**config.mk**
```make
export PLATFORM = ihp-sg13g2
export DESIGN_NAME = ram_arbiter
export DESIGN_NICKNAME = d
export VERILOG_FILES = /design/src/rtl/ram_arbiter.sv
export SDC_FILE = /design/constraint.sdc
export NUM_CORES = 1
export LEC_CHECK = 0
export ABC_CLOCK_PERIOD_IN_PS = 1500
export BUFFER_PORTS_ARGS = -buffer_cell sg13g2_buf_2
export CAP_MARGIN = 40
export CORE_ASPECT_RATIO = 1.1
export CORE_MARGIN = 20
export CORE_UTILIZATION = 44
export DETAILED_ROUTE_END_ITERATION = 8
export PLACE_DENSITY = 0.82
export SYNTH_ARGS = -nofsm -noshare
export SYNTH_HDL_FRONTEND = slang
export SYNTH_SLANG_ARGS = --single-unit
```
**constraint.sdc**
```tcl
create_clock -name clk -period 1.5 [get_ports clk]
set_clock_uncertainty 0.15 [all_clocks]
set_input_delay 0.225 -clock clk [delete_from_list [all_inputs] [get_ports clk]]
set_output_delay 0.225 -clock clk [all_outputs]
set_load 0.03 [all_outputs]
```
**src/rtl/ram_arbiter.sv**
```systemverilog
// Two-requester round-robin arbiter and sequencer in front of a simple-dual-port RAM.
// Define RAM_ARBITER_CLEAR_EN to compile in the RAM clear sequencer (CLEAR state).
module ram_arbiter #(
    parameter int ADDR_WIDTH          = 4,
    parameter int NUMBER_OF_ADDRESSES = 1 << ADDR_WIDTH,
    parameter int DATA_WIDTH          = 32
) (
    input  logic                  clk,
    input  logic                  reset,
    input  logic                  a_valid,
    output logic                  a_ready,
    input  logic                  a_write,
    input  logic [ADDR_WIDTH-1:0] a_addr,
    input  logic [DATA_WIDTH-1:0] a_wdata,
    output logic                  a_rsp_valid,
    output logic [DATA_WIDTH-1:0] a_rdata,
    input  logic                  b_valid,
    output logic                  b_ready,
    input  logic                  b_write,
    input  logic [ADDR_WIDTH-1:0] b_addr,
    input  logic [DATA_WIDTH-1:0] b_wdata,
    output logic                  b_rsp_valid,
    output logic [DATA_WIDTH-1:0] b_rdata,
    output logic [ADDR_WIDTH-1:0] ram_waddr,
    output logic [ADDR_WIDTH-1:0] ram_raddr,
    output logic [DATA_WIDTH-1:0] ram_din,
    output logic                  ram_write_en,
    input  logic [DATA_WIDTH-1:0] ram_dout,
    input  logic                  clear_start,
    output logic                  clear_busy
);

    logic                  in_clear;
    logic [ADDR_WIDTH-1:0] clear_addr;
    logic                  grant_a;
    logic                  grant_b;
    logic                  grant_any;
    logic                  gnt_write;
    logic                  wr_grant;
    logic                  rd_grant;
    logic [ADDR_WIDTH-1:0] gnt_addr;
    logic [DATA_WIDTH-1:0] gnt_wdata;
    logic                  last_grant_q, last_grant_d;  // 1 = B was granted last
    logic                  rsp_a_q, rsp_a_d;
    logic                  rsp_b_q, rsp_b_d;
    logic [ADDR_WIDTH-1:0] waddr_q, waddr_d;
    logic [ADDR_WIDTH-1:0] raddr_q, raddr_d;
    logic [DATA_WIDTH-1:0] din_q, din_d;

`ifdef RAM_ARBITER_CLEAR_EN
    typedef enum logic {ST_RUN = 1'b0, ST_CLEAR = 1'b1} state_t;
    localparam logic [ADDR_WIDTH-1:0] LAST_ADDR = ADDR_WIDTH'(NUMBER_OF_ADDRESSES - 1);

    state_t                state_q, state_d;
    logic [ADDR_WIDTH-1:0] cnt_q, cnt_d;

    // clear_start is only looked at in RUN, so it can never restart a sweep
    always_comb begin
        state_d = state_q;
        cnt_d   = cnt_q;
        if (state_q == ST_CLEAR) begin
            if (cnt_q == LAST_ADDR) begin
                cnt_d   = '0;
                state_d = ST_RUN;
            end else begin
                cnt_d = cnt_q + 1'b1;
            end
        end else if (clear_start) begin
            state_d = ST_CLEAR;
        end
    end

    always_ff @(posedge clk or posedge reset) begin
        if (reset) begin
            state_q <= ST_CLEAR;
            cnt_q   <= '0;
        end else begin
            state_q <= state_d;
            cnt_q   <= cnt_d;
        end
    end

    assign in_clear   = (state_q == ST_CLEAR);
    assign clear_addr = cnt_q;
`else
    localparam int unused_words = NUMBER_OF_ADDRESSES;
    logic unused_clear_start;

    assign unused_clear_start = clear_start;
    assign in_clear           = 1'b0;
    assign clear_addr         = '0;
`endif

    always_comb begin
        grant_a   = !in_clear && a_valid && (!b_valid || last_grant_q);
        grant_b   = !in_clear && b_valid && !grant_a;
        grant_any = grant_a || grant_b;
        gnt_write = grant_a ? a_write : b_write;
        gnt_addr  = grant_a ? a_addr  : b_addr;
        gnt_wdata = grant_a ? a_wdata : b_wdata;
        wr_grant  = grant_any && gnt_write;
        rd_grant  = grant_any && !gnt_write;

        // RAM port values hold between accesses; the clear sweep wins the write port
        waddr_d = waddr_q;
        din_d   = din_q;
        raddr_d = raddr_q;
        if (in_clear) begin
            waddr_d = clear_addr;
            din_d   = '0;
        end else if (wr_grant) begin
            waddr_d = gnt_addr;
            din_d   = gnt_wdata;
        end
        if (rd_grant) begin
            raddr_d = gnt_addr;
        end

        last_grant_d = grant_a ? 1'b0 : (grant_b ? 1'b1 : last_grant_q);
        rsp_a_d      = rd_grant && grant_a;
        rsp_b_d      = rd_grant && grant_b;
    end

    always_ff @(posedge clk or posedge reset) begin
        if (reset) begin
            last_grant_q <= 1'b1;
            rsp_a_q      <= 1'b0;
            rsp_b_q      <= 1'b0;
            waddr_q      <= '0;
            raddr_q      <= '0;
            din_q        <= '0;
        end else begin
            last_grant_q <= last_grant_d;
            rsp_a_q      <= rsp_a_d;
            rsp_b_q      <= rsp_b_d;
            waddr_q      <= waddr_d;
            raddr_q      <= raddr_d;
            din_q        <= din_d;
        end
    end

    // While reset is high nothing is granted and the RAM ports show their reset values
    assign a_ready      = grant_a && !reset;
    assign b_ready      = grant_b && !reset;
    assign ram_write_en = (wr_grant || in_clear) && !reset;
    assign ram_waddr    = reset ? waddr_q : waddr_d;
    assign ram_din      = reset ? din_q   : din_d;
    assign ram_raddr    = reset ? raddr_q : raddr_d;

    assign a_rsp_valid = rsp_a_q;
    assign b_rsp_valid = rsp_b_q;
    assign a_rdata     = ram_dout;
    assign b_rdata     = ram_dout;
    assign clear_busy  = in_clear;

endmodule
```
==> impl_metrics.env, run 1 <==
export IMPL_cts_tree="built"
export IMPL_synth_flop_cell="dfrbpq_1"
export IMPL_synth_top_area_share_pct=41.1
export IMPL_cts_root_buf="buf_4"
export IMPL_antenna_found_initial=0
export IMPL_status="finished, violations left"
export IMPL_slew_headroom_pct=91.0
export IMPL_fin_crit_sh_pct=110
export IMPL_cts_sinks=43
export IMPL_placementRows=29
export IMPL_crit_start="last_grant_q"
export IMPL_area_delta_synth_final_pct=42.3
export IMPL_power_w=0.00407
export IMPL_hpwlAfterDp_mm=9.52
export IMPL_hold_path_endpoint="din_q[26]"
export IMPL_final_hold_viol_count=0
export IMPL_routedWlPerCell_um=31.2
export IMPL_worstHoldPathCells=3
export IMPL_yosys_warnings=1
export IMPL_drc=0
export IMPL_finalSetupTns_ns=-4.51
export IMPL_grt_max_degree=9
export IMPL_min_from="b_wdata[26]"
export IMPL_gp_congestion=0.517
export IMPL_power_leakage_nw=326
export IMPL_endpoint_kind="primary output"
export IMPL_utilization_pct=65.0
export IMPL_synth_top_area_cell="dfrbpq_1"
export IMPL_die_h_um=153
export IMPL_netlist_top_cells_area="dfrbpq_1 (41%), mux2_1 (41%), buf_1 (9.2%)"
export IMPL_worst_slack_ns=-0.144
export IMPL_max_cap_viol_count=0
export IMPL_port_buffer_count=122
export IMPL_num_vias=2286
export IMPL_ios=221
export IMPL_slew_viol_final=0
export IMPL_fin_nets=520
export IMPL_first_pass_iters=4
export IMPL_crit_fanout=8
export IMPL_powerDensity_nw_per_um2=558
export IMPL_grt_total_usage_pct=7.62
export IMPL_h_tree_depth=3
export IMPL_grt_pass1_wl_mm=18.3
export IMPL_path_cells="buf_2, nand2_2, nand2_2, buf_8, buf_1, mux2_2, mux2_1, buf_8"
export IMPL_dr_first_iter_drc_count=107
export IMPL_hold_worst_slack_ns=0.153
export IMPL_slowest_delay_ns=0.21
export IMPL_cts_path_max_buffers=2
export IMPL_r2r_end="last_grant_q"
export IMPL_core_um2=11200
export IMPL_cp_arrival_ns=1.27
export IMPL_r2r_start="last_grant_q"
export IMPL_fmax_mhz=608
export IMPL_drive_above_1_share_pct=41.5
export IMPL_syn_nets=367
export IMPL_hold_path_class="in -> reg"
export IMPL_tightest_slew_ns=0.226
export IMPL_n_antenna_cell=0
export IMPL_die_w_um=143
export IMPL_violations="setup timing"
export IMPL_dieArea_um2=21900
export IMPL_start_kind="register"
export IMPL_syn_cell_area_um2=5120
export IMPL_numCtsBuffers=9
export IMPL_critPathSlowestCell="mux2_2"
export IMPL_avgSynthCellArea_um2=20.0
export IMPL_initial_core_util_pct=45.7
export IMPL_ys_ff_latch=43
export IMPL_reg2reg_setup_slack_ns=-0.07
export IMPL_ir_drop_mv=4.93
export IMPL_wl_mm=12.9
export IMPL_worst_setup_hold_path_clk_slew_ns=0.05
export IMPL_routed_via_density=5.55
export IMPL_pre_cts_ws_ns=-0.0346
export IMPL_drv_fanout=0
export IMPL_ant_nets=0
export IMPL_r2r_cells=15
export IMPL_required_ns=1.12
export IMPL_first_global_vias=2494
export IMPL_min_period_ns=1.64
export IMPL_synthDistinctLibCells=18
export IMPL_setup_viol=42
export IMPL_overflow=0
export IMPL_crit_type="reg -> out"
export IMPL_taps=0
export IMPL_yosys_cell_count_top_type="mux2_1"
export IMPL_ys_seq_area_share_pct=41.1
export IMPL_holdBufCountCts=0
export IMPL_synth_common_cells="mux2_1 (116), buf_1 (65), dfrbpq_1 (43)"
export IMPL_insertion_delay_ns=0.23
export IMPL_rsz0062_at_grt="true"
export IMPL_synth_cells=256
power breakdown:
part,internal (W),switching [W]
clock network,0.000231,0.000265
logic,0.000978,0.000653
registers,0.00185,0.0000866
critical path, delay by kind of cell, from the launching register on:
| kind | cells | cell delay, ns |
|---|---|---|
| muxes | 2 | 0.37 |
| and+or+nand+nor | 2 | 0.12 |
| DFF | 1 | 0.19 |
| buffers and inverters | 4 | 0.37 |
metal layers:
metal   up-vias  routed length, µm  GRT usage (%)
Metal2     1036               7580           20.0
Metal3       80               4850           10.7
Metal5        -                  0              0
Metal4        0                444          0.793
Metal1     1170                  -              -
logic make-up (layout without fill, tap and decap cells):
kind of cell | count (synthesis) | in the layout | synth area share, %
other cells | 1 | 1 | 0.142
compound gates | 3 | 3 | 0.566
mux | 116 | 116 | 41.1
flops | 43 | 43 | 41.1
simple gates | 12 | 12 | 2.20
buf+inv | 81 | 237 | 14.9
final cells by class:
cell class / instances / area [µm²]
Inverter: 4 / 21.8
Fill cell: 509 / 3920
Timing Repair Buffer: 219 / 2730
Multi-Input combinational cell: 131 / 2260
Tie cell: 1 / 7.26
Clock buffer: 9 / 131
Sequential cell: 43 / 2110
Clock inverter: 5 / 27.2
registers in the layout (all words and copies together) (netlist names):
name / cells
raddr_q: 4
b_rsp_valid: 1
waddr_q: 4
din_q: 32
last_grant_q: 1
a_rsp_valid: 1
per-stage QoR:
stage	std cells	cell area (µm²)
global route	412	7290
finish	412	7290
floorplan	256	5120
detailed placement	361	6070
global placement	361	6070
CTS	406	6790
repair_timing:
item	4_1_cts	5_1_grt
endpoints found under the setup margin	40	69
resized for setup	56	59
setup buffers	31	11
pin swaps	3	4
hold endpoints to repair	0	0
how the worst max path moves through the flow:
| stage | to | slack [ns] |
|---|---|---|
| 2_1_floorplan | ram_din[18] | 0.16 |
| 3_3_place_gp | ram_din[2] | -0.01 |
| 3_5_place_dp | ram_din[19] | -0.03 |
| 4_1_cts | ram_din[18] | -0.1 |
| 5_1_grt | ram_din[31] | -0.22 |
| 6_report | ram_waddr[0] | -0.14 |
placed cells by master (no fill, tap or decap), drive strengths merged:
| cell | instances |
|---|---|
| a21oi | 1 |
| a22oi | 1 |
| and2 | 2 |
| buf | 228 |
| dfrbpq | 43 |
| inv | 9 |
| mux2 | 116 |
| nand2 | 4 |
| nand2b | 1 |
| nand3b | 2 |
| nor2 | 3 |
| o21ai | 1 |
| tielo | 1 |
No activity file was read; power rests on OpenSTA's default activity.
==> run 2: changes to the inputs <==
Settings changed: MAX_ROUTING_LAYER set to Metal4.
==> run 2 against run 1 <==
  * The run still ends with setup timing unresolved
  * Global-route usage rose by 2.9 points
  * Final area fell by 0.40%
  * Worst hold slack about the same
  * Via count fell by 1.1%
  * Power decreased by 0.36%
  * Critical endpoint unchanged
  * Largest power group unchanged
  * Highest routed layer unchanged
==> impl_metrics.env, run 2 (synthesized netlist as in run 1, its figures left out) <==
export IMPL_status="finished, violations left"
export IMPL_violations="setup timing"
export IMPL_crit_type="reg -> out"
export IMPL_port_buffer_count=122
export IMPL_worst_setup_hold_path_clk_slew_ns=0.05
export IMPL_crit_fanout=8
export IMPL_cts_path_max_buffers=2
export IMPL_mostFrequentLayoutCell="mux2_1"
export IMPL_critical_path_buf_inv_count=4
export IMPL_dieArea_um2=21900
export IMPL_min_period_ns=1.64
export IMPL_start_kind="register"
export IMPL_core_um2=11200
export IMPL_tightest_slew_ns=0.199
export IMPL_grt_max_degree=9
export IMPL_placementRows=29
export IMPL_fillers=511
export IMPL_numCtsBuffers=9
export IMPL_power_leakage_nw=326
export IMPL_reg_top3="din_q (32), raddr_q (4), waddr_q (4)"
export IMPL_cp_arrival_ns=1.26
export IMPL_placed_cells=361
export IMPL_first_global_vias=2522
export IMPL_slew_viol_final=0
export IMPL_path_cells="buf_2, nand2_2, nand2_2, buf_8, buf_1, mux2_2, mux2_1, buf_8"
export IMPL_overflow=0
export IMPL_drc=0
export IMPL_cts_root_buf="buf_4"
export IMPL_die_h_um=153
export IMPL_gp_congestion=0.642
export IMPL_fin_nets=515
export IMPL_drv_fanout=0
export IMPL_cts_tree="built"
export IMPL_ios=221
export IMPL_taps=0
export IMPL_critPathTopFamily="buffers and inverters"
export IMPL_grt_pass1_wl_mm=18.3
export IMPL_first_pass_iters=4
export IMPL_routed_via_density=5.55
export IMPL_rsz0062_at_grt="true"
export IMPL_final_hold_viol_count=0
export IMPL_setup_viol=42
export IMPL_fin_crit_sh_pct=109
export IMPL_largest_register="din_q"
export IMPL_drive_above_1_share_pct=42.3
export IMPL_routedWlPerCell_um=31.2
export IMPL_required_ns=1.12
export IMPL_initial_core_util_pct=45.7
export IMPL_antenna_found_initial=0
export IMPL_insertion_delay_ns=0.23
export IMPL_die_w_um=143
export IMPL_max_cap_viol_count=0
export IMPL_h_tree_depth=3
export IMPL_worst_slack_ns=-0.136
export IMPL_hpwlAfterDp_mm=9.52
export IMPL_endpoint_kind="primary output"
export IMPL_critPathSlowestCell="mux2_2"
export IMPL_area_delta_synth_final_pct=41.7
export IMPL_slowest_delay_ns=0.21
export IMPL_powerDensity_nw_per_um2=558
export IMPL_final_area_um2=7260
export IMPL_hold_path_class="in -> reg"
export IMPL_slew_headroom_pct=92.0
export IMPL_grt_total_usage_pct=10.5
export IMPL_layout_common_cells="mux2_1 (115), buf_2 (94), buf_1 (58)"
export IMPL_fmax_mhz=611
export IMPL_largest_reg_flops=32
export IMPL_n_antenna_cell=0
export IMPL_num_vias=2260
export IMPL_ant_nets=0
export IMPL_wl_mm=12.7
export IMPL_place_area_um2=6070
export IMPL_holdBufCountCts=0
export IMPL_dr_first_iter_drc_count=134
export IMPL_cts_sinks=43
export IMPL_ir_drop_mv=4.53
export IMPL_pre_cts_ws_ns=-0.0346
export IMPL_finalNonFillerCells=407
[run 2: cell types whose count changed in the layout (fill, tap and decap cells not counted)]
cell	before	now
buf_1	64	58
buf_4	14	15
[run 2: layout make-up]
| type | count | area (µm²) | area share, % |
|---|---|---|---|
| Sequential cell | 43 | 2110 | 29.0 |
| Multi-Input combinational cell | 131 | 2260 | 31.1 |
| Clock buffer | 9 | 131 | 1.80 |
| Timing Repair Buffer | 214 | 2700 | 37.2 |
| Tie cell | 1 | 7.26 | 0.100 |
| Clock inverter | 5 | 27.2 | 0.375 |
| Inverter | 4 | 21.8 | 0.300 |
[run 2: per-stage QoR]
stage | total power (W) | hold WS (ns) | setup TNS (ns) | utilization, %
detailed placement | 0.00312 | 0.157 | -0.253 | 54.1
floorplan | 0.00282 | 0.127 | 0 | -
finish | 0.00405 | 0.154 | -4.71 | 64.8
CTS | 0.00379 | 0.110 | -3.22 | 60.6
global route | 0.00420 | 0.145 | -8.21 | 64.8
global placement | 0.00308 | 0.143 | -0.0318 | 54.1
[run 2: repair_timing]
item	4_1_cts	5_1_grt
setup endpoints to repair	40	69
pin swaps	3	4
setup buffers	31	4
resized for setup	56	61
[run 2: final timing paths]
kind                                   start      endpoint  slack, ns  cells past startpoint
worst max-delay path            last_grant_q  ram_waddr[0]      -0.14                      8
worst max register to register  last_grant_q  last_grant_q      -0.08                     15
worst min register to register     din_q[15]     din_q[15]       0.17                      1
worst min-delay path             b_wdata[26]     din_q[26]       0.15                      3
min in group asynchronous              reset   a_rsp_valid       0.27                      2
max in group asynchronous              reset     din_q[25]       0.64                      4
[run 2: power by group]
group | switching (W) | internal (W)
sequential | 0.0000866 | 0.00185
clock | 0.000258 | 0.000230
combinational | 0.000647 | 0.000976
[run 2: layer usage]
metal,vias up,wire (µm),GRT usage [%]
Metal4,0,353,0.793
Metal5,-,0,-
Metal2,1033,7500,20.0
Metal1,1160,-,-
Metal3,67,4850,10.7
[run 2: tightest hold or removal path: stages]
cell and delay [ns]:
buf_2 0.05, mux2_1 0.10, mux2_1 0.10
==> run 3: changes to the inputs <==
Settings changed: SETUP_SLACK_MARGIN set to 0.4.
==> run 3 against run 2 <==
  * The flow still finishes with violations (setup timing)
  * Setup slack better by 0.021 ns
  * Count of clock-buffer cells in the layout unchanged
  * Routed wire length down 4.8%
  * Combinational power up 4%
  * Cell count down 2.9%
  * Clock power up 1%
  * Global-route usage down 0.77 points
  * Non-clock buffer count down 12
  * Critical path depth down 1
  * Worst hold slack worse by 0.0083 ns
  * Utilization up 2.3 points
  * First-iteration DRC count down 9.0%
==> impl_metrics.env, run 3 (synthesized netlist as in run 1, its figures left out) <==
export IMPL_grt_max_degree=9
export IMPL_area_delta_synth_final_pct=46.9
export IMPL_finalSetupTns_ns=-3.94
export IMPL_routed_via_density=5.54
export IMPL_power_w=0.00411
export IMPL_netSwitchingFraction_pct=24.2
export IMPL_cp_arrival_ns=1.24
export IMPL_min_period_ns=1.62
export IMPL_die_w_um=143
export IMPL_slew_viol_final=0
export IMPL_placed_cells=359
export IMPL_mostFrequentLayoutCell="buf_2"
export IMPL_max_cap_viol_count=0
export IMPL_first_global_vias=2338
export IMPL_final_area_um2=7520
export IMPL_layout_common_cells="buf_2 (89), mux2_1 (73), buf_1 (48)"
export IMPL_cts_sinks=43
export IMPL_n_antenna_cell=0
export IMPL_r2r_cells=8
export IMPL_largest_register="din_q"
export IMPL_ios=221
export IMPL_core_um2=11200
export IMPL_placementRows=29
export IMPL_finalNonFillerCells=395
export IMPL_numCtsBuffers=9
export IMPL_required_ns=1.12
export IMPL_initial_core_util_pct=45.7
export IMPL_slew_headroom_pct=90.7
export IMPL_place_area_um2=6150
export IMPL_status="finished, violations left"
export IMPL_h_tree_depth=3
export IMPL_fmax_mhz=619
export IMPL_cts_path_max_buffers=2
export IMPL_die_h_um=153
export IMPL_start_kind="register"
export IMPL_powerDensity_nw_per_um2=546
export IMPL_insertion_delay_ns=0.22
export IMPL_drc=0
export IMPL_p_clk_share_pct=12.0
export IMPL_crit_type="reg -> out"
export IMPL_dieArea_um2=21900
export IMPL_hold_path_class="in -> reg"
export IMPL_largest_reg_flops=32
export IMPL_overflow=0
export IMPL_ant_nets=0
export IMPL_pre_cts_ws_ns=-0.0302
export IMPL_dr_first_iter_drc_count=122
export IMPL_antenna_found_initial=0
export IMPL_hold_path_endpoint="last_grant_q"
export IMPL_port_buffer_count=122
export IMPL_num_vias=2188
export IMPL_power_switching_w=0.000991
export IMPL_reg2reg_setup_slack_ns=0.17
export IMPL_grt_pass1_wl_mm=16.9
export IMPL_endpoint_kind="primary output"
export IMPL_fillers=479
export IMPL_fin_nets=503
export IMPL_r2r_end="din_q[23]"
export IMPL_gp_congestion=0.642
export IMPL_power_leakage_nw=324
export IMPL_final_hold_viol_count=0
export IMPL_hpwlAfterDp_mm=8.86
export IMPL_seq_power_share_pct=47.2
export IMPL_cts_root_buf="buf_4"
export IMPL_min_from="b_valid"
export IMPL_drive_above_1_share_pct=54.9
export IMPL_tightest_slew_ns=0.233
export IMPL_rsz0062_at_grt="true"
export IMPL_r2r_start="last_grant_q"
export IMPL_grt_total_usage_pct=9.76
export IMPL_worst_slack_ns=-0.116
export IMPL_worstHoldPathCells=3
export IMPL_final_seq_area_um2=2110
export IMPL_routedWlPerCell_um=30.6
export IMPL_fin_crit_sh_pct=108
export IMPL_cts_tree="built"
export IMPL_setup_viol=40
export IMPL_intPower_w=0.00311
export IMPL_reg_top3="din_q (32), raddr_q (4), waddr_q (4)"
export IMPL_ir_drop_mv=2.98
export IMPL_multiInputGateArea_um2=2350
export IMPL_taps=0
export IMPL_crit_fanout=6
export IMPL_worst_setup_hold_path_clk_slew_ns=0.05
export IMPL_wl_mm=12.1
export IMPL_violations="setup timing"
export IMPL_p_comb_share_pct=40.8
export IMPL_first_pass_iters=4
export IMPL_drv_fanout=0
-- run 3: cell types whose count changed in the layout (fill, tap and decap cells not counted), sizes merged --
cell and change:
buf -12
-- run 3: worst max-delay path, stage by stage, from the launching register on --
cell and delay [ns]:
dfrbpq_2 0.20, nand2b_2 0.10, a22oi_1 0.10, nor2_2 0.13, buf_8 0.12, buf_8 0.08, mux2_2 0.19, buf_8 0.09
-- run 3: how the worst max path moves through the flow --
stage	endpoint	start	cells after the start	slack, ns
CTS	ram_din[3]	last_grant_q	7	-0.11
global placement	ram_din[21]	a_valid	8	0.02
detailed placement	ram_din[23]	a_valid	8	-0.03
global route	ram_raddr[0]	last_grant_q	6	-0.20
finish	ram_din[31]	last_grant_q	7	-0.12
floorplan	ram_din[18]	a_valid	7	0.17
-- run 3: layout make-up --
class	count	area share (%)
clock buffer	9	1.74
timing repair buffer	202	38.2
tie	1	0.0965
clock inverter	5	0.362
sequential	43	28.0
multi-input combinational	131	31.2
inverter	4	0.338
-- run 3: per-stage QoR --
stage / util (%) / hold WS [ns]
floorplan: - / 0.136
global placement: 54.9 / 0.157
detailed placement: 54.9 / 0.160
CTS: 62.1 / 0.116
global route: 67.1 / 0.136
finish: 67.1 / 0.145
-- run 3: routing by layer --
metal   routed length [µm]  global-route usage, %  vias to the layer above  share of wire [%]
Metal5                   0                      -                        -                  0
Metal4                 322                  0.355                        0                2.7
Metal1                   -                      -                     1136                  -
Metal3                4610                   9.81                       78                 38
Metal2                7160                   19.1                      974                 59
-- run 3: power by group through the flow --
stage / logic, W / clock network (W) / registers (W)
2_1_floorplan: 0.000949 / 0 / 0.00192
3_3_place_gp: 0.00119 / 0 / 0.00194
3_5_place_dp: 0.00121 / 0 / 0.00195
4_1_cts: 0.00150 / 0.000508 / 0.00193
5_1_grt: 0.00176 / 0.000544 / 0.00195
6_report: 0.00168 / 0.000494 / 0.00194
-- run 3: what timing repair did --
item,in CTS,in global routing
pin swaps,4,1
setup endpoints to repair,83,83
cloned,0,0
gates resized for setup,82,45
setup buffers,10,12
hold buffers,0,0
